==> src/rtl/trace_sequencer_if.sv <==
// Bus between the row controller, the wall tracer and the row renderer.
// The controller uses the slave modport; the driving environment uses the master modport.
interface trace_sequencer_if #(
  parameter int unsigned W     = 24,
  parameter int unsigned SIZEW = 11
);
  localparam int unsigned ROWW = 10;

  // frame / line timing and camera plane
  logic                 vsync;
  logic                 i_line;
  logic signed [W-1:0]  i_vplaneX;
  logic signed [W-1:0]  i_vplaneY;

  // tracer result handshake
  logic                 i_done;
  logic                 i_side;
  logic [SIZEW-1:0]     i_size;

  // tracer control and renderer presentation
  logic                 o_run;
  logic [ROWW-1:0]      o_trace_row;
  logic signed [W-1:0]  o_addendX;
  logic signed [W-1:0]  o_addendY;
  logic                 o_side;
  logic [SIZEW-1:0]     o_size;
  logic                 o_valid;
  logic                 o_overrun;

  modport master (
    output vsync, i_line, i_vplaneX, i_vplaneY, i_done, i_side, i_size,
    input  o_run, o_trace_row, o_addendX, o_addendY, o_side, o_size, o_valid, o_overrun
  );

  modport slave (
    input  vsync, i_line, i_vplaneX, i_vplaneY, i_done, i_side, i_size,
    output o_run, o_trace_row, o_addendX, o_addendY, o_side, o_size, o_valid, o_overrun
  );
endinterface

==> src/rtl/trace_sequencer.sv <==
// Row-level controller for the wall tracer: preloads the ray-deflection accumulator per frame,
// gates the tracer row by row and presents each finished result on the following line strobe.
module trace_sequencer #(
  parameter int unsigned ROWS  = 480,
  parameter int unsigned W     = 24,
  parameter int unsigned SIZEW = 11
) (
  input logic              clk,
  input logic              reset,
  trace_sequencer_if.slave bus
);

  localparam int unsigned ROWW = 10;
  localparam int unsigned HALF = ROWS / 2;
  localparam logic [ROWW-1:0] HALF_CNT = ROWW'(HALF);
  localparam logic [ROWW-1:0] LAST_ROW = ROWW'(ROWS - 1);

  typedef enum logic [2:0] {
    IDLE,
    PRELOAD,
    RESTART,
    TRACE,
    DONE
  } state_t;

  state_t              state;
  logic [ROWW-1:0]     cnt;
  logic signed [W-1:0] vplaneX;
  logic signed [W-1:0] vplaneY;
  logic signed [W-1:0] addendX;
  logic signed [W-1:0] addendY;
  logic [ROWW-1:0]     traceRow;
  logic                run;
  logic                resOk;
  logic                resSide;
  logic [SIZEW-1:0]    resSize;
  logic                side;
  logic [SIZEW-1:0]    size;
  logic                valid;
  logic                overrun;

  // A result finishing in the strobe cycle itself still counts as on time.
  logic             captureNow;
  logic             presentOk;
  logic             presentSide;
  logic [SIZEW-1:0] presentSize;

  assign captureNow  = (state == TRACE) && bus.i_done;
  assign presentOk   = resOk || captureNow;
  assign presentSide = captureNow ? bus.i_side : resSide;
  assign presentSize = captureNow ? bus.i_size : resSize;

  always_ff @(posedge clk or posedge reset) begin
    if (reset) begin
      state    <= IDLE;
      cnt      <= '0;
      vplaneX  <= '0;
      vplaneY  <= '0;
      addendX  <= '0;
      addendY  <= '0;
      traceRow <= '0;
      run      <= 1'b0;
      resOk    <= 1'b0;
      resSide  <= 1'b0;
      resSize  <= '0;
      side     <= 1'b0;
      size     <= '0;
      valid    <= 1'b0;
      overrun  <= 1'b0;
    end else if (bus.vsync) begin
      // Vertical blank restarts the frame and tracks the camera plane until it ends.
      state    <= PRELOAD;
      cnt      <= '0;
      vplaneX  <= bus.i_vplaneX;
      vplaneY  <= bus.i_vplaneY;
      addendX  <= '0;
      addendY  <= '0;
      traceRow <= '0;
      run      <= 1'b0;
      overrun  <= 1'b0;
      resOk    <= 1'b0;
    end else begin
      case (state)
        PRELOAD: begin
          if (bus.i_line) begin
            overrun <= 1'b1;
          end
          if (cnt == HALF_CNT) begin
            state <= TRACE;
            run   <= 1'b1;
          end else begin
            addendX <= addendX - vplaneX;
            addendY <= addendY - vplaneY;
            cnt     <= cnt + ROWW'(1);
          end
        end

        RESTART, TRACE, DONE: begin
          if (state == RESTART) begin
            state <= TRACE;
            run   <= 1'b1;
          end
          if (captureNow) begin
            resSide <= bus.i_side;
            resSize <= bus.i_size;
            resOk   <= 1'b1;
            state   <= DONE;
          end
          // Line strobe: present the previous row and move the tracer on; overrides the above.
          if (bus.i_line) begin
            side  <= presentOk && presentSide;
            size  <= presentOk ? presentSize : '0;
            valid <= presentOk;
            if ((state == TRACE) && !bus.i_done) begin
              overrun <= 1'b1;
            end
            run <= 1'b0;
            if (traceRow == LAST_ROW) begin
              state <= IDLE;
            end else begin
              traceRow <= traceRow + ROWW'(1);
              addendX  <= addendX + vplaneX;
              addendY  <= addendY + vplaneY;
              resOk    <= 1'b0;
              state    <= RESTART;
            end
          end
        end

        default: begin
          run <= 1'b0;
        end
      endcase
    end
  end

  assign bus.o_run       = run;
  assign bus.o_trace_row = traceRow;
  assign bus.o_addendX   = addendX;
  assign bus.o_addendY   = addendY;
  assign bus.o_side      = side;
  assign bus.o_size      = size;
  assign bus.o_valid     = valid;
  assign bus.o_overrun   = overrun;

endmodule

==> src/flat_wrapper.sv <==
// flat-port wrapper written by rule: the top's interface ports become plain ports
module trace_sequencer_flat 
#(
  parameter int unsigned ROWS  = 480,
  parameter int unsigned W     = 24,
  parameter int unsigned SIZEW = 11
)
  (clk, reset, bus_vsync, bus_i_line, bus_i_vplaneX, bus_i_vplaneY, bus_i_done, bus_i_side, bus_i_size, bus_o_run, bus_o_trace_row, bus_o_addendX, bus_o_addendY, bus_o_side, bus_o_size, bus_o_valid, bus_o_overrun);
  trace_sequencer_if #(.W(W), .SIZEW(SIZEW)) bus_i ();
  input logic clk;
  input logic reset;
  input wire logic [$bits(bus_i.vsync)-1:0] bus_vsync;
  input wire logic [$bits(bus_i.i_line)-1:0] bus_i_line;
  input wire logic [$bits(bus_i.i_vplaneX)-1:0] bus_i_vplaneX;
  input wire logic [$bits(bus_i.i_vplaneY)-1:0] bus_i_vplaneY;
  input wire logic [$bits(bus_i.i_done)-1:0] bus_i_done;
  input wire logic [$bits(bus_i.i_side)-1:0] bus_i_side;
  input wire logic [$bits(bus_i.i_size)-1:0] bus_i_size;
  output wire logic [$bits(bus_i.o_run)-1:0] bus_o_run;
  output wire logic [$bits(bus_i.o_trace_row)-1:0] bus_o_trace_row;
  output wire logic [$bits(bus_i.o_addendX)-1:0] bus_o_addendX;
  output wire logic [$bits(bus_i.o_addendY)-1:0] bus_o_addendY;
  output wire logic [$bits(bus_i.o_side)-1:0] bus_o_side;
  output wire logic [$bits(bus_i.o_size)-1:0] bus_o_size;
  output wire logic [$bits(bus_i.o_valid)-1:0] bus_o_valid;
  output wire logic [$bits(bus_i.o_overrun)-1:0] bus_o_overrun;
  assign bus_i.vsync = bus_vsync;
  assign bus_i.i_line = bus_i_line;
  assign bus_i.i_vplaneX = bus_i_vplaneX;
  assign bus_i.i_vplaneY = bus_i_vplaneY;
  assign bus_i.i_done = bus_i_done;
  assign bus_i.i_side = bus_i_side;
  assign bus_i.i_size = bus_i_size;
  assign bus_o_run = bus_i.o_run;
  assign bus_o_trace_row = bus_i.o_trace_row;
  assign bus_o_addendX = bus_i.o_addendX;
  assign bus_o_addendY = bus_i.o_addendY;
  assign bus_o_side = bus_i.o_side;
  assign bus_o_size = bus_i.o_size;
  assign bus_o_valid = bus_i.o_valid;
  assign bus_o_overrun = bus_i.o_overrun;
  trace_sequencer #(.ROWS(ROWS), .W(W), .SIZEW(SIZEW)) u_core (.clk(clk), .reset(reset), .bus(bus_i));
endmodule
==> config.mk <==
export PLATFORM = asap7
export DESIGN_NAME = trace_sequencer_flat
export DESIGN_NICKNAME = d
export VERILOG_FILES = /design/src/rtl/trace_sequencer_if.sv /design/src/rtl/trace_sequencer.sv /design/src/flat_wrapper.sv
export SDC_FILE = /design/constraint.sdc
export NUM_CORES = 1
export LEC_CHECK = 0
export BUFFER_PORTS_ARGS = -buffer_cell BUFx2_ASAP7_75t_R
export CORE_ASPECT_RATIO = 0.6
export CORE_MARGIN = 1
export CORE_UTILIZATION = 25
export CORNER = TC
export DETAILED_ROUTE_END_ITERATION = 10
export GPL_TIMING_DRIVEN = 1
export MAX_ROUTING_LAYER = M5
export SYNTH_ARGS = -nofsm -noshare
export SYNTH_HDL_FRONTEND = slang
export SYNTH_SLANG_ARGS = --single-unit
==> constraint.sdc <==
# times in ps, capacitances in fF
create_clock -name clk -period 700 [get_ports clk]
set_input_delay 140 -clock clk [delete_from_list [all_inputs] [get_ports clk]]
set_output_delay 140 -clock clk [all_outputs]
set_load 10 [all_outputs]
==> asap7_excerpts/config.mk <==
# From asap7/config.mk (excerpt)
# The design's config.mk overrides what is set with ?=.
export DONT_USE_CELLS          = *x1p*_ASAP7* *xp*_ASAP7*
export DONT_USE_CELLS          += SDF* ICG*
export MIN_ROUTING_LAYER       ?= M2
export MIN_CLK_ROUTING_LAYER   ?= M4
export MAX_ROUTING_LAYER       ?= M7
==> asap7_excerpts/tech.lef <==
# From asap7/lef/asap7_tech_1x_201209.lef (excerpt)
LAYER M2
  TYPE ROUTING ;
  DIRECTION HORIZONTAL ;
  WIDTH 0.018 ;
  PITCH 0.045 0.036 ;
END M2
LAYER M3
  TYPE ROUTING ;
  DIRECTION VERTICAL ;
  PITCH 0.036 ;
  WIDTH 0.018 ;
END M3
LAYER M4
  TYPE ROUTING ;
  DIRECTION HORIZONTAL ;
  PITCH 0.048 ;
  WIDTH 0.024 ;
END M4
LAYER M5
  TYPE ROUTING ;
  DIRECTION VERTICAL ;
  PITCH 0.048 ;
  WIDTH 0.024 ;
END M5
LAYER M6
  TYPE ROUTING ;
  DIRECTION HORIZONTAL ;
  PITCH 0.064 ;
  WIDTH 0.032 ;
END M6
LAYER M7
  TYPE ROUTING ;
  DIRECTION VERTICAL ;
  PITCH 0.064 ;
  WIDTH 0.032 ;
  TYPE ROUTING ;
  DIRECTION VERTICAL ;
END M7
# From asap7/lef/asap7sc7p5t_28_R_1x_220121a.lef (excerpt)
SITE asap7sc7p5t
  CLASS CORE ;
  SIZE 0.054 BY 0.270 ;
END asap7sc7p5t
==> asap7_excerpts/setRC.tcl <==
# From asap7/setRC.tcl (excerpt)
# kohm/um and fF/um, for estimates until the routed wires are extracted.
set_layer_rc -layer M2 -resistance 4.62311E-02 -capacitance 1.84542E-01
set_layer_rc -layer M3 -resistance 3.63251E-02 -capacitance 1.53955E-01
set_layer_rc -layer M4 -resistance 2.03083E-02 -capacitance 1.89434E-01
set_layer_rc -layer M5 -resistance 1.93005E-02 -capacitance 1.71593E-01
set_layer_rc -layer M6 -resistance 1.18619E-02 -capacitance 1.76146E-01
set_layer_rc -layer M7 -resistance 1.25311E-02 -capacitance 1.47030E-01
set_wire_rc -signal -resistance 3.23151E-02 -capacitance 1.73323E-01
set_wire_rc -clock -resistance 5.13971E-02 -capacitance 1.44549E-01
==> asap7_excerpts/cells.lib <==
/* Parts of the Liberty data used for synthesis and timing (excerpt, values as in the source).
   Cells: for some kinds of gate, the type with the most instances after synthesis of the first run.
   Some cells of the worst setup path after synthesis of the first run are included. Delay tables
   are given for some arcs of that path, cut to the rows and columns near its slews and loads. Where
   several tables fit an arc's edges, the slowest sets its delay; tables that set no delay on this
   path are left out. The other tables are samples, cut to their first index points. All files have
   the units and conditions of the first. Everything else is left out. */
/* asap7/lib/NLDM/asap7sc7p5t_AO_RVT_TT_nldm_211120.lib.gz */
library (asap7sc7p5t_AO_RVT_TT_nldm_211120) {
  delay_model : table_lookup;
  capacitive_load_unit (1,ff);
  leakage_power_unit : "1pW";
  time_unit : "1ps";
  voltage_unit : "1V";
  nom_temperature : 25;
  nom_voltage : 0.7;
  operating_conditions (PVT_0P7V_25C) {
    process : 1;
    temperature : 25;
    voltage : 0.7;
  }
  lu_table_template (delay_template_7x7_x1) {
    variable_1 : input_net_transition;
    variable_2 : total_output_net_capacitance;
  }
  cell (AOI21x1_ASAP7_75t_R) {
    area : 0.11664;
    pin (Y) {
      direction : output;
      function : "(!A1 * !B) + (!A2 * !B)";
      timing () {
        related_pin : "A1";
        timing_sense : negative_unate;
        timing_type : combinational;
        cell_rise (delay_template_7x7_x1) {
          index_1 ("5, 10, 20");
          index_2 ("1.44, 2.88, 5.76, 11.52");
          values ( \
            "12.7172, 18.4167, 29.631, 51.928", \
            "13.9756, 19.7324, 31.0021, 53.3398", \
            "16.4899, 22.2574, 33.635, 56.0495" \
          );
        }
      }
    }
    pin (A1) {
      direction : input;
      capacitance : 1.11252;
    }
    pin (A2) {
      direction : input;
      capacitance : 0.963289;
    }
    pin (B) {
      direction : input;
      capacitance : 1.13437;
    }
  }
}
/* asap7/lib/NLDM/asap7sc7p5t_INVBUF_RVT_TT_nldm_220122.lib.gz */
library (asap7sc7p5t_INVBUF_RVT_TT_nldm_211120) {
  lu_table_template (delay_template_7x7_x1) {
    variable_1 : input_net_transition;
    variable_2 : total_output_net_capacitance;
  }
  cell (INVx1_ASAP7_75t_R) {
    area : 0.04374;
    leakage_power () {
      value : 51.1588;
    }
    pin (Y) {
      direction : output;
      function : "!A";
      timing () {
        related_pin : "A";
        timing_sense : negative_unate;
        timing_type : combinational;
        cell_fall (delay_template_7x7_x1) {
          index_1 ("40, 80, 160");
          index_2 ("0.72, 1.44, 2.88, 5.76");
          values ( \
            "13.269, 17.8226, 24.5832, 35.049", \
            "17.3575, 23.7179, 33.1966, 47.1425", \
            "22.5185, 31.2389, 44.3655, 63.7283" \
          );
        }
      }
    }
    pin (A) {
      direction : input;
      capacitance : 0.619928;
    }
  }
}
/* asap7/lib/NLDM/asap7sc7p5t_OA_RVT_TT_nldm_211120.lib.gz */
library (asap7sc7p5t_OA_RVT_TT_nldm_211120) {
  lu_table_template (delay_template_7x7_x1) {
    variable_1 : input_net_transition;
    variable_2 : total_output_net_capacitance;
  }
  cell (OA211x2_ASAP7_75t_R) {
    area : 0.11664;
    pin (Y) {
      direction : output;
      function : "(A1 * B * C) + (A2 * B * C)";
      timing () {
        related_pin : "A2";
        timing_sense : positive_unate;
        timing_type : combinational;
        cell_fall (delay_template_7x7_x1) {
          index_1 ("10, 20");
          index_2 ("1.44, 2.88");
          values ( \
            "32.887, 36.8456", \
            "35.7935, 39.7477" \
          );
        }
      }
    }
    pin (A1) {
      direction : input;
      capacitance : 0.488092;
    }
    pin (A2) {
      direction : input;
      capacitance : 0.516908;
    }
    pin (B) {
      direction : input;
      capacitance : 0.393812;
    }
    pin (C) {
      direction : input;
      capacitance : 0.404454;
    }
  }
  cell (OA21x2_ASAP7_75t_R) {
    area : 0.10206;
    leakage_power () {
      value : 177.822;
    }
    pin (Y) {
      direction : output;
      function : "(A1 * B) + (A2 * B)";
    }
    pin (A1) {
      direction : input;
      capacitance : 0.554684;
    }
    pin (A2) {
      direction : input;
      capacitance : 0.584891;
    }
    pin (B) {
      direction : input;
      capacitance : 0.572654;
    }
  }
}
/* asap7/lib/NLDM/asap7sc7p5t_SEQ_RVT_TT_nldm_220123.lib */
library (asap7sc7p5t_SEQ_RVT_TT_nldm_220123) {
  lu_table_template (delay_template_7x7) {
    variable_1 : input_net_transition;
    variable_2 : total_output_net_capacitance;
  }
  power_lut_template (passive_power_template_7x1) {
    variable_1 : input_transition_time;
  }
  cell (DFFASRHQNx1_ASAP7_75t_R) {
    area : 0.37908;
    leakage_power () {
      value : 288.555;
    }
    pin (QN) {
      direction : output;
      function : "IQN";
      timing () {
        related_pin : "CLK";
        timing_sense : non_unate;
        timing_type : rising_edge;
        cell_rise (delay_template_7x7) {
          index_1 ("5, 10");
          index_2 ("2.88, 5.76, 11.52");
          values ( \
            "65.0016, 79.1087, 103.387", \
            "66.7304, 80.8384, 105.117" \
          );
        }
      }
    }
    pin (CLK) {
      direction : input;
      capacitance : 0.462899;
      internal_power () {
        when : "(!D * !RESETN * !SETN * !QN)";
        rise_power (passive_power_template_7x1) {
          index_1 ("5, 10, 20");
          values ( \
            "0.267014, 0.264108, 0.259228" \
          );
        }
      }
    }
    pin (D) {
      direction : input;
      capacitance : 0.561679;
    }
    pin (RESETN) {
      direction : input;
      capacitance : 0.73979;
    }
    pin (SETN) {
      direction : input;
      capacitance : 1.07945;
    }
    ff (IQN,IQNN) {
      clear : "!SETN";
      clocked_on : "CLK";
      next_state : "!D";
      preset : "!RESETN";
    }
  }
}
/* asap7/lib/NLDM/asap7sc7p5t_SIMPLE_RVT_TT_nldm_211120.lib.gz */
library (asap7sc7p5t_SIMPLE_RVT_TT_nldm_211120) {
  lu_table_template (delay_template_7x7_x1) {
    variable_1 : input_net_transition;
    variable_2 : total_output_net_capacitance;
  }
  power_lut_template (power_template_7x7_x1) {
    variable_1 : input_transition_time;
    variable_2 : total_output_net_capacitance;
  }
  cell (AND4x1_ASAP7_75t_R) {
    area : 0.10206;
    pin (Y) {
      direction : output;
      function : "(A * B * C * D)";
      timing () {
        related_pin : "C";
        timing_sense : positive_unate;
        timing_type : combinational;
        cell_fall (delay_template_7x7_x1) {
          index_1 ("5, 10, 20");
          index_2 ("1.44, 2.88, 5.76");
          values ( \
            "18.1904, 23.1494, 32.6273", \
            "20.0304, 24.949, 34.4125", \
            "23.5052, 28.4402, 37.9153" \
          );
        }
      }
    }
    pin (A) {
      direction : input;
      capacitance : 0.59462;
    }
    pin (B) {
      direction : input;
      capacitance : 0.552521;
    }
    pin (C) {
      direction : input;
      capacitance : 0.549304;
    }
    pin (D) {
      direction : input;
      capacitance : 0.567779;
    }
  }
  cell (FAx1_ASAP7_75t_R) {
    area : 0.20412;
    pin (CON) {
      direction : output;
      function : "(!A * !B) + (!A * !CI) + (!B * !CI)";
      timing () {
        related_pin : "B";
        timing_sense : negative_unate;
        timing_type : combinational;
        when : "(A * !CI)";
        cell_fall (delay_template_7x7_x1) {
          index_1 ("20, 40");
          index_2 ("1.44, 2.88");
          values ( \
            "24.7767, 33.1976", \
            "31.0518, 39.6323" \
          );
        }
      }
    }
    pin (SN) {
      direction : output;
      function : "(A * B * !CI) + (A * !B * CI) + (!A * B * CI) + (!A * !B * !CI)";
    }
    pin (A) {
      direction : input;
      capacitance : 1.82696;
    }
    pin (B) {
      direction : input;
      capacitance : 1.99671;
    }
    pin (CI) {
      direction : input;
      capacitance : 1.49446;
    }
  }
  cell (NAND2x1_ASAP7_75t_R) {
    area : 0.08748;
    leakage_power () {
      value : 91.2355;
    }
    pin (Y) {
      direction : output;
      function : "(!A) + (!B)";
    }
    pin (A) {
      direction : input;
      capacitance : 0.990183;
    }
    pin (B) {
      direction : input;
      capacitance : 0.990331;
    }
  }
  cell (OR3x1_ASAP7_75t_R) {
    area : 0.08748;
    pin (Y) {
      direction : output;
      function : "(A) + (B) + (C)";
      timing () {
        related_pin : "B";
        timing_sense : positive_unate;
        timing_type : combinational;
        cell_fall (delay_template_7x7_x1) {
          index_1 ("10, 20, 40, 80");
          index_2 ("1.44, 2.88");
          values ( \
            "32.1562, 38.094", \
            "34.5532, 40.4876", \
            "39.0772, 45.0603", \
            "46.0072, 52.2006" \
          );
        }
      }
    }
    pin (A) {
      direction : input;
      capacitance : 0.591509;
    }
    pin (B) {
      direction : input;
      capacitance : 0.553062;
    }
    pin (C) {
      direction : input;
      capacitance : 0.553348;
    }
  }
  cell (XNOR2x2_ASAP7_75t_R) {
    area : 0.16038;
    leakage_power () {
      value : 236.537;
    }
    pin (Y) {
      direction : output;
      function : "(A * B) + (!A * !B)";
      internal_power () {
        related_pin : "B";
        when : "!A";
        rise_power (power_template_7x7_x1) {
          index_1 ("5, 10, 20");
          index_2 ("1.44, 2.88");
          values ( \
            "0.489691, 0.497529", \
            "0.485732, 0.493245", \
            "0.479902, 0.487415" \
          );
        }
      }
    }
    pin (A) {
      direction : input;
      capacitance : 0.972655;
    }
    pin (B) {
      direction : input;
      capacitance : 0.940348;
    }
  }
}
[Yosys cells after proc, flatten, opt, wreduce, memory -nomap -nowiden]
Cells that the tools add are included.
Operators by class
  add/sub/neg operators: 6
  equality and inequality tests: 16
  multiplexer cells: 42
  bitwise operators: 1
  reductions and logical operators: 18
Operators by type and width (number)
  two-way mux 24 bit: 8
  one-hot mux 24 bit (2 select lines): 2
  two-way mux 10 bit: 7
  adder 24 bit: 2
  subtractor 24 bit: 2
  two-way mux 11 bit: 2
  adder 10 x 1 -> 10 bit (second input constant): 2
  two-way mux 3 bit: 5
  two-way mux 1 bit: 14
  != test 3 bit (second input constant): 4
  equality test 10 x 8 -> 1 bit (second input constant): 1
  equality test 10 x 9 -> 1 bit (second input constant): 1
  AND reduction 3 bit: 3
  AND reduction 4 bit: 2
  equality test 3 x 2 -> 1 bit (second input constant): 2
  != test 3 x 2 -> 1 bit (second input constant): 2
  one-hot mux 3 bit (2 select lines): 1
  AND reduction 2 bit: 3
  nonzero test 2 bit: 3
  != test 5 x 3 -> 1 bit (second input constant): 1
  != test 2 bit (second input constant): 2
  != test 4 x 3 -> 1 bit (second input constant): 1
  one-hot mux 1 bit (2 select lines): 2
  equality test 3 x 1 -> 1 bit (second input constant): 1
  8 further kinds: 10
Storage, ports and cells
  bits in registers: 147
  output and inout bits: 73
  word-level logic and storage cells: 98

[Longest topological paths before layout]
Gate-level depths: netlist of the first run.
  depth after elaboration: 7
  mapped depth: 18

[Least setup slack after synthesis of the first run]
OpenSTA, ideal clock, no wires.
  path kind: flip-flop to flip-flop
  from: register u_core.state[0]
  to: register u_core.addendY[22], in the netlist u_core.bus.o_addendY[22]
  setup time: 21.5 ps
  arrival time: 550.1 ps
  data required time: 678.5 ps
  setup slack: 128.4 ps
  cell stages (with the launch flop): 17
  period minus slack after synthesis: 571.6 ps
  path through: DFFASRHQNx1 -> INVx1 -> OR3x1 -> BUFx3 -> AND4x1 -> NOR2x1 -> FAx1 -> OA211x2 -> OR3x1 -> AO221x1 -> OA211x2 -> OR3x1 -> AO21x1 -> AOI21x1 -> AND4x1 -> OR2x2 -> AO32x1
On the way
  cells in the longest elaborated chain, start to end: 4
Ends and longest elaborated chain
  from (decl): line trace_sequencer.sv:26  | state_t state;
  from (signal assigned): line trace_sequencer.sv:55  | state <= IDLE;
  from (signal assigned): line trace_sequencer.sv:72  | state <= PRELOAD;
  from (signal assigned): line trace_sequencer.sv:89  | state <= TRACE;
  equality test 3 bit / equality test 3 x 2 -> 1 bit (equally long branches): line trace_sequencer.sv:83  | case (state)
  OR reduction 3 bit: line trace_sequencer.sv:83
  != test 3 bit (no line) (tied with other cells)
  AND reduction 4 bit (no line) / two-way mux 24 bit (equally long branches)
  to (signal assigned): line trace_sequencer.sv:93  | addendY <= addendY - vplaneY;
  to (signal assigned): line trace_sequencer.sv:123  | addendY <= addendY + vplaneY;
  to (decl): line trace_sequencer.sv:31  | logic signed [W-1:0] addendY;
Parallel ways exist; a longest one is shown, timed or not.
A chain may end at the register's enable or synchronous reset.

[Worst setup path in the final report of the first run]
  from: register u_core.state[2]
  to: register u_core.addendX[22], in the netlist u_core.bus.o_addendX[22]
On the way
  cells in the longest elaborated chain, start to end: 4
Ends and longest elaborated chain
  equality test 3 bit / equality test 3 x 2 -> 1 bit (equally long branches): line trace_sequencer.sv:83
  OR reduction 3 bit: line trace_sequencer.sv:83
  != test 3 bit (no line) (tied with other cells)
  AND reduction 4 bit (no line) / two-way mux 24 bit (equally long branches)
  to (signal assigned): line trace_sequencer.sv:92  | addendX <= addendX - vplaneX;
  to (signal assigned): line trace_sequencer.sv:122  | addendX <= addendX + vplaneX;
  to (decl): line trace_sequencer.sv:30  | logic signed [W-1:0] addendX;
Parallel ways exist; a longest one is shown, timed or not.

[Cells and area after synthesis of the first run, for the excerpt's cell types]
Instances and area
  DFFASRHQNx1: number 147, total area 55.725 um2
  INVx1: number 128, total area 5.599 um2
  NAND2x1: number 109, total area 9.535 um2
  OA21x2: number 104, total area 10.614 um2
  XNOR2x2: number 82, total area 13.151 um2
  OR3x1: number 71, total area 6.211 um2
  OA211x2: number 39, total area 4.549 um2
  AND4x1: number 31, total area 3.164 um2
  AOI21x1: number 22, total area 2.566 um2
  FAx1: number 2, total area 0.408 um2
  types not in the excerpt (39): number 583, total area 66.893 um2
  total: number 1318, total area 178.415 um2

[Worst setup path after synthesis of the first run, arc by arc]
OpenSTA, ideal clock, no wires.
Launch
  path kind: flip-flop to flip-flop
  launch clock arrival: 0.0 ps
Arcs
  DFFASRHQNx1: arc CLK -> QN, edges rise -> rise, input transition 0.0 ps, fanout 7, load 3.95 fF, cell delay 68.5 ps
  INVx1: arc A -> Y, edges rise -> fall, input transition 48.2 ps, fanout 3, load 1.63 fF, cell delay 20.0 ps
  OR3x1: arc B -> Y, edges fall -> fall, input transition 22.1 ps, fanout 4, load 2.24 fF, cell delay 38.3 ps
  BUFx3: arc A -> Y, edges fall -> fall, input transition 22.0 ps, fanout 10, load 5.43 fF, cell delay 28.2 ps
  AND4x1: arc C -> Y, edges fall -> fall, input transition 16.9 ps, fanout 3, load 2.66 fF, cell delay 26.6 ps
  NOR2x1: arc B -> Y, edges fall -> rise, input transition 21.1 ps, fanout 1, load 2.00 fF, cell delay 18.3 ps
  FAx1: arc B -> CON, edges rise -> fall, input transition 24.1 ps, fanout 4, load 2.32 fF, cell delay 31.2 ps
  OA211x2: arc C -> Y, edges fall -> fall, input transition 55.3 ps, fanout 2, load 1.55 fF, cell delay 55.6 ps
  OR3x1: arc B -> Y, edges fall -> fall, input transition 16.5 ps, fanout 4, load 2.62 fF, cell delay 38.6 ps
  AO221x1: arc B1 -> Y, edges fall -> fall, input transition 24.9 ps, fanout 1, load 0.52 fF, cell delay 31.2 ps
  OA211x2: arc A2 -> Y, edges fall -> fall, input transition 10.9 ps, fanout 3, load 2.47 fF, cell delay 36.0 ps
  OR3x1: arc A -> Y, edges fall -> fall, input transition 19.1 ps, fanout 2, load 1.02 fF, cell delay 30.9 ps
  AO21x1: arc A1 -> Y, edges fall -> fall, input transition 14.0 ps, fanout 1, load 1.11 fF, cell delay 24.1 ps
  AOI21x1: arc A1 -> Y, edges fall -> rise, input transition 12.4 ps, fanout 5, load 3.59 fF, cell delay 23.1 ps
  AND4x1: arc C -> Y, edges rise -> rise, input transition 37.7 ps, fanout 2, load 1.06 fF, cell delay 36.9 ps
  OR2x2: arc B -> Y, edges rise -> rise, input transition 18.1 ps, fanout 1, load 0.44 fF, cell delay 19.9 ps
  AO32x1: arc B1 -> Y, edges rise -> rise, input transition 7.0 ps, fanout 1, load 0.56 fF, cell delay 22.6 ps
End of the path
  arrival time: 550.1 ps
  data required time: 678.5 ps
  setup slack: 128.4 ps

==> results_dict.tcl, run 1 <==
set metrics [dict create \
    crit_path_start "u_core.state[2]" \
    reg2reg_setup_slack_ps 44 \
    yosysTopAreaCell "DFFASRHQNx1" \
    finalHoldViolations 0 \
    fp-row-count 76 \
    synth_seq_cells 147 \
    syn-cell-area_sq_um 178 \
    postCtsResizedCells 0 \
    worst_r2r_endpoint "u_core.bus.o_addendX[22]" \
    start_util 0.252 \
    drt_iter0_drc 463 \
    post_drt_wl_per_cell_um 2.69 \
    cts_sinks 147 \
    slowest_delay_ps 111 \
    cts_tree "built" \
    layout_common_cells "DFFASRHQNx1 (147), TIEHIx1 (147), BUFx2 (139)" \
    path_cells "INVx3, AND3x1, BUFx3, OA31x2, NOR2x1, FAx1, INVx1, MAJx2, MAJx2, AOI21x1, OA21x2, OA21x2, OA21x2, AND4x1, OR4x1" \
    min_to "u_core.bus.o_size[2]" \
    holdPathStages 1 \
    area_delta_synth_final_pct 13.5 \
    end_kind "flip-flop" \
    dr_total_vias 13765 \
    status "complete, no violations" \
    rsz0062_at_grt "false" \
    io_pins 138 \
    grtUsageTotal 0.0879 \
    hold_buffers 0 \
    setup_ws_ps 44.1 \
    grt_first_pass_wirelength_um 6970 \
    drive_gt1_frac 0.391 \
    grt_max_degree 66 \
    cpMostUsedCell "OA21x2" \
    die_area_sq_um 828 \
    antenna_left 0 \
    path_class "reg -> reg" \
    ys_warn_count 1 \
    fin_crit_ps 656 \
    crit_fanout 54 \
    ff2ff_path_depth 15 \
    port_buffers 137 \
    post_drt_via_cell_ratio 7.83 \
    hp-start "u_core.bus.o_size[2]" \
    synthCells 1318 \
    hold_path.class "reg -> reg" \
    ir_drop_mv 2.74 \
    pre_cts_ws_ps 65.6 \
    maxCapViolCount 0 \
    synth_top_cell_area_share 0.312 \
    r2r-start "u_core.state[2]" \
    h-tree-depth 4 \
    pwr_density_cell_nw_per_um2 7240 \
    worstMarginPinSlew_ps 222 \
    cp.buffers_inverters 3 \
    core-area_sq_um 707 \
    relSlewSlack 0.307 \
    whs_ps 57.8 \
    synth_area_leaders "DFFASRHQNx1 (31%), XNOR2x2 (7.4%), OA21x2 (5.9%)" \
    cts_root_buf "BUFx8" \
    finalSetupViolations 0 \
    synth.distinct_cells 49 \
    first_global_vias 11732 \
    crit_arrival_ps 717 \
    final_max_slew_viol_count 0 \
    startpoint_type "flip-flop" \
    synth_flop_cell "DFFASRHQNx1" \
    fin_worst_skew_ps 8.39 \
    numCtsBuffers 17 \
    die_h_um 22.7 \
    dr.pass1.iters 4 \
    power_leakage_uw 0.152 \
    fin_crit_sh 0.937 \
    crit_slowest_cell "DFFASRHQNx1" \
    fin_setup_tns_ps 0 \
    wl_um 4720 \
    die_w_um 36.5 \
    max_freq_mhz 1520 \
    cp.required_ps 761 \
    clock_latency_ps 83 \
    clk_path_buf_depth 2 \
    ys_seq_area_frac 0.312 \
    antennaDiodeCount 0 \
    drc 0 \
    avgSynthCellArea_sq_um 0.135 \
    grt_overflow_total 0 \
    nets 1620 \
    crit_family "compound AO/OA/AOI/OAI gates" \
    postSynth.asyncResetShare 1.00 \
    cts.clk_slew.worst_paths_ps 14 \
    cts_setup_buffers 0 \
    place.gp.congestion 0.630 \
    dp_hpwl_um 3600 \
]
[stage by stage]
step                      std cells   util  power [uW]  cell area (sq um)
final                          1757  0.287        1470                203
after global routing           1757  0.287        1520                203
after CTS                      1757  0.287        1470                203
after detailed placement       1725  0.276        1160                195
after global placement         1725  0.276        1160                195
after floorplan                1464      -        1040                185
[cells in the mapped netlist (39+ instances only)]
cell type and count:
AND2x2 62, AND3x1 58, AO21x1 40, BUFx2 64, DFFASRHQNx1 147, INVx1 128
NAND2x1 109, NOR2x1 41, OA211x2 39, OA21x2 104, OR3x1 71, XNOR2x2 82
[power breakdown]
group	internal, uW	switching [uW]
Sequential	277	70.4
Combinational	348	460
Clock	184	127
[state kept, by name (all words and copies together) (netlist names), 3 cells and up]
signal	cells
u_core.bus.o_addendX	24
u_core.vplaneX	24
u_core.state	3
u_core.vplaneY	24
u_core.bus.o_trace_row	10
u_core.resSize	11
u_core.bus.o_addendY	24
u_core.cnt	10
u_core.bus.o_size	11
[worst register-to-register path: stages (launching register included)]
cell	delay, ps
DFFASRHQNx1	111
INVx3	34
AND3x1	34
BUFx3	72
OA31x2	81
NOR2x1	20
FAx1	36
INVx1	19
MAJx2	34
MAJx2	34
AOI21x1	22
OA21x2	34
OA21x2	28
OA21x2	27
AND4x1	32
OR4x1	18
[how the worst max path moves through the flow]
stage                     slack [ps]  depth (start not counted)                        to
after floorplan                  128                         16  u_core.bus.o_addendY[22]
after global placement            66                         15  u_core.bus.o_addendX[22]
after detailed placement          66                         15  u_core.bus.o_addendX[22]
after CTS                         58                         15  u_core.bus.o_addendX[22]
after global routing              25                         15  u_core.bus.o_addendX[22]
final                             44                         15  u_core.bus.o_addendX[22]
[layer usage]
metal  GRT usage  wire length [um]  vias to the layer above  share of wire
M1             -                 -                     4974              -
M2         0.180              2130                     7835           0.45
M3         0.113              1970                      837           0.42
M4        0.0261               492                      119           0.10
M5        0.0137               130                        0          0.028
M6             -                 0                        0              0
M7             -                 0                        -              0
[final cells by class]
type | count | area [sq um]
fillers | 3141 | 504
clock inverters | 11 | 1.75
flip-flops and latches | 147 | 55.7
inverters | 130 | 5.82
clock buffers | 21 | 5.83
multi-input cells | 957 | 110
repair buffers | 153 | 11.5
well taps | 191 | 5.57
tie cells | 147 | 6.43
[kinds of logic after synthesis]
family	after synthesis	share of synthesized area
DFF	147	0.312
adders and majority gates	23	0.0177
and+or+nand+nor	467	0.249
AOI/OAI and AO/OA	349	0.243
xor gates and xnor gates	118	0.106
other	1	0.000245
buffers and inverters	213	0.0713
(Power assumes the default switching activity.)
==> run 2: changes to the inputs <==
Clock period 700 ps to 810 ps, I/O delays scaled along.
==> results_dict.tcl, run 2 (synthesis results as in run 1) <==
set metrics [dict create \
    status "complete, no violations" \
    layout_common_cells "DFFASRHQNx1 (147), TIEHIx1 (147), BUFx2 (138)" \
    io_pins 138 \
    post_drt_via_cell_ratio 7.89 \
    grt_use_m4 0.0262 \
    area_delta_synth_final_pct 13.0 \
    crit_fanout 28 \
    rsz0062_at_grt "false" \
    die_area_sq_um 828 \
    combPwrFrac 0.550 \
    wl_um 4720 \
    grtUsagem2 0.177 \
    power_leakage_uw 0.151 \
    finalHoldViolations 0 \
    cts_root_buf "BUFx8" \
    dp_hpwl_um 3600 \
    die_h_um 22.7 \
    path_cells "NAND2x1, BUFx3, NAND2x1, NAND2x1, AND3x1, NOR2x1, OA211x2, OR3x1" \
    dr_total_vias 13808 \
    crit_slowest_cell "NOR2x1" \
    intPower_uw 699 \
    cpMostUsedCell "NAND2x1" \
    setup_ws_ps 144 \
    multi_input_area_sq_um 110 \
    switching_share 0.448 \
    antennaDiodeCount 0 \
    first_global_vias 11823 \
    max_freq_mhz 1500 \
    fin_crit_ps 666 \
    drt_iter0_drc 350 \
    hold_buffers 0 \
    dr.pass1.iters 6 \
    cp.required_ps 881 \
    crit_arrival_ps 737 \
    h-tree-depth 4 \
    worst_r2r_endpoint "u_core.bus.o_addendX[19]" \
    nets 1613 \
    startpoint_type "flip-flop" \
    holdPathStages 1 \
    cts_sinks 147 \
    slowest_delay_ps 123 \
    relSlewSlack 0.290 \
    port_buffers 137 \
    hold_path.class "reg -> reg" \
    fin_worst_skew_ps 11.5 \
    wl_m4_um 572 \
    drt-m2-wl_um 2030 \
    maxCapViolCount 0 \
    final_max_slew_viol_count 0 \
    ir_drop_mv 2.09 \
    path_class "reg -> reg" \
    grtUsageTotal 0.0879 \
    power.total_uw 1270 \
    start_util 0.252 \
    core-area_sq_um 707 \
    postCtsResizedCells 0 \
    fp-row-count 76 \
    switching_power_uw 566 \
    grt.busiest_layer "M2" \
    pre_cts_ws_ps 167 \
    die_w_um 36.5 \
    hp-start "u_core.bus.o_size[7]" \
    p_clk_frac 0.212 \
    seqPwrFrac 0.238 \
    end_kind "flip-flop" \
    pwr_density_cell_nw_per_um2 6280 \
    fill_cells 3122 \
    grtUsagem3 0.114 \
    seq_area_sq_um 55.7 \
    place.gp.congestion 0.635 \
    drive_gt1_frac 0.388 \
    clk_path_buf_depth 2 \
    drc 0 \
    grt_max_degree 87 \
    cts_setup_buffers 0 \
    finalSetupViolations 0 \
    fin_setup_tns_ps 0 \
    ff2ff_path_depth 8 \
    antenna_left 0 \
    cts.clk_slew.worst_paths_ps 15 \
    cts_tree "built" \
    clock_latency_ps 86 \
    numCtsBuffers 17 \
    min_to "u_core.bus.o_size[7]" \
    grt_first_pass_wirelength_um 6950 \
    reg2reg_setup_slack_ps 144 \
    grt_overflow_total 0 \
    fin_crit_sh 0.822 \
    post_drt_wl_per_cell_um 2.70 \
    r2r-start "u_core.state[2]" \
    worstMarginPinSlew_ps 227 \
    wl_m3_um 1980 \
]
## run 2: changes by cell type in the layout (fill, tap and decap cells not counted), sizes merged
cell     before  now
INV         138  139
CKINVDC       3    2
BUF         174  166
## run 2: final cells by class
type	count	area share
clock buffers	20	0.0287
clock inverters	11	0.00774
inverters	130	0.0289
multi-input cells	957	0.545
flip-flops and latches	147	0.276
well taps	191	0.0276
tie cells	147	0.0319
repair buffers	146	0.0537
## run 2: stage by stage
step                cell area, sq um  std cells   util  hold slack, ps
CTS                              202       1749  0.285            58.0
detailed placement               194       1718  0.275            58.3
global placement                 194       1718  0.275            57.8
finish                           202       1749  0.285            57.9
floorplan                        185       1464      -            56.0
global route                     202       1749  0.285            59.4
## run 2: worst max path at each step
stage | from | depth (start not counted) | slack [ps] | to
floorplan | u_core.state[0] | 16 | 238 | u_core.bus.o_addendY[22]
global placement | u_core.state[2] | 13 | 178 | u_core.bus.o_addendX[21]
detailed placement | u_core.state[2] | 13 | 167 | u_core.bus.o_addendX[21]
CTS | u_core.state[2] | 8 | 165 | u_core.bus.o_addendX[19]
global route | u_core.state[2] | 8 | 125 | u_core.bus.o_addendX[19]
finish | u_core.state[2] | 8 | 144 | u_core.bus.o_addendX[19]
## run 2: power by group through the flow
stage | sequential (uW) | clock [uW] | combinational [uW]
after floorplan | 284 | 0 | 611
after global placement | 303 | 0 | 695
after CTS | 300 | 272 | 699
after global routing | 305 | 280 | 725
after detailed placement | 304 | 0 | 697
final | 301 | 268 | 696
## run 2: critical path, delay by kind of cell, from the launching register on
family / cells / cell delay [ps]
and+or+nand+nor: 6 / 385
DFF: 1 / 110
AOI/OAI and AO/OA: 1 / 89
buffers and inverters: 1 / 49
## run 2: metal layers
metal	vias up	share of wire
M7	-	0
M6	0	0
M5	0	0.029
M4	127	0.12
M3	946	0.42
M2	7777	0.43
M1	4958	-
==> run 3: changes to the inputs <==
Clock period 810 ps to 609 ps, I/O delays scaled along.
==> results_dict.tcl, run 3 (synthesis results as in run 1) <==
set metrics [dict create \
    power_leakage_uw 0.155 \
    finalHoldViolations 0 \
    dp_hpwl_um 3610 \
    place.gp.congestion 0.630 \
    crit_arrival_ps 653 \
    path_cells "BUFx3, AND2x2, BUFx6f, OA31x2, OR4x1, OR3x2, OR5x1, AO31x2, NAND2x2, AOI221x1, OA21x2, XOR2x2, AO32x1" \
    die_w_um 36.5 \
    cts_setup_buffers 0 \
    fin_crit_sh 0.973 \
    cts.clk_slew.worst_paths_ps 21 \
    hold_path.class "in -> async" \
    slowest_delay_ps 86 \
    grt_overflow_total 0 \
    clock_latency_ps 91 \
    crit_slowest_cell "DFFASRHQNx1" \
    end_kind "flip-flop" \
    start_util 0.252 \
    port_buffers 137 \
    die_h_um 22.7 \
    cts_root_buf "BUFx8" \
    maxCapViolCount 0 \
    wl_m3_um 2020 \
    final_max_slew_viol_count 0 \
    rsz0062_at_grt "false" \
    wl_um 4750 \
    grt_first_pass_wirelength_um 7050 \
    setup_ws_ps 16.4 \
    antenna_left 0 \
    drt_iter0_drc 283 \
    io_pins 138 \
    numCtsBuffers 17 \
    antennaDiodeCount 0 \
    cp.buffers_inverters 2 \
    h-tree-depth 4 \
    nets 1635 \
    path_class "reg -> reg" \
    first_global_vias 12045 \
    crit_fanout 18 \
    dr.pass1.iters 4 \
    drc 0 \
    crit_family "simple AND/OR/NAND/NOR gates" \
    fin_setup_tns_ps 0 \
    area_delta_synth_final_pct 14.9 \
    startpoint_type "flip-flop" \
    worstMarginPinSlew_ps 265 \
    max_freq_mhz 1690 \
    die_area_sq_um 828 \
    postCtsResizedCells 0 \
    relSlewSlack 0.172 \
    core-area_sq_um 707 \
    fp-row-count 76 \
    power.total_uw 1710 \
    post_drt_wl_per_cell_um 2.68 \
    whs_ps 49.7 \
    post_drt_via_cell_ratio 7.78 \
    fin_crit_ps 593 \
    cts_sinks 147 \
    cp.required_ps 669 \
    ir_drop_mv 2.72 \
    hold_buffers 0 \
    wl_m4_um 490 \
    drt-m2-wl_um 2100 \
    pre_cts_ws_ps 30.4 \
    finalSetupViolations 0 \
    dr_total_vias 13791 \
    fin_worst_skew_ps 17.4 \
    drive_gt1_frac 0.397 \
    cts_tree "built" \
    clk_path_buf_depth 2 \
    grt_max_degree 74 \
    pwr_density_cell_nw_per_um2 8350 \
    status "complete, no violations" \
    layout_common_cells "DFFASRHQNx1 (147), TIEHIx1 (147), BUFx2 (137)" \
    grtUsageTotal 0.0890 \
]
[run 3: layer usage]
metal	part of all wire	vias to the layer above	GRT usage
M2	0.44	7849	0.180
M5	0.030	0	0.0160
M4	0.10	115	0.0243
M6	0	0	-
M1	-	5004	-
M7	0	-	-
M3	0.42	823	0.117
[run 3: per-stage QoR]
| step | cell area, sq um | util | cells |
|---|---|---|---|
| 6_report | 205 | 0.290 | 1772 |
| 5_1_grt | 205 | 0.290 | 1772 |
| 4_1_cts | 205 | 0.290 | 1772 |
| 3_5_place_dp | 196 | 0.278 | 1740 |
| 3_3_place_gp | 196 | 0.278 | 1740 |
| 2_1_floorplan | 185 | - | 1464 |
[run 3: layout make-up]
class,instances,area (sq um)
fillers,3150,502
multi-input cells,957,110
flip-flops and latches,147,55.7
repair buffers,168,12.9
tie cells,147,6.43
inverters,130,5.82
well taps,191,5.57
clock buffers,17,5.31
clock inverters,15,3.37
[run 3: power breakdown]
group	total (uW)	leakage (uW)	internal (uW)	switching (uW)
Combinational	939	0.119	403	535
Sequential	393	0.0254	318	75.3
Clock	380	0.0113	208	172
[run 3: final timing paths]
check / from / to / slack, ps / cells after the start
min: reset / u_core.bus.o_trace_row[6] / 50 / 2
min in group clk: bus_i_vplaneY[14] / u_core.vplaneY[14] / 54 / 2
max: u_core.state[2] / u_core.bus.o_addendX[21] / 16 / 13
min reg2reg: u_core.bus.o_size[4] / u_core.bus.o_size[4] / 57 / 1
max in group asynchronous: reset / u_core.vplaneX[23] / 355 / 3
max reg2reg: u_core.state[2] / u_core.bus.o_addendX[21] / 16 / 13
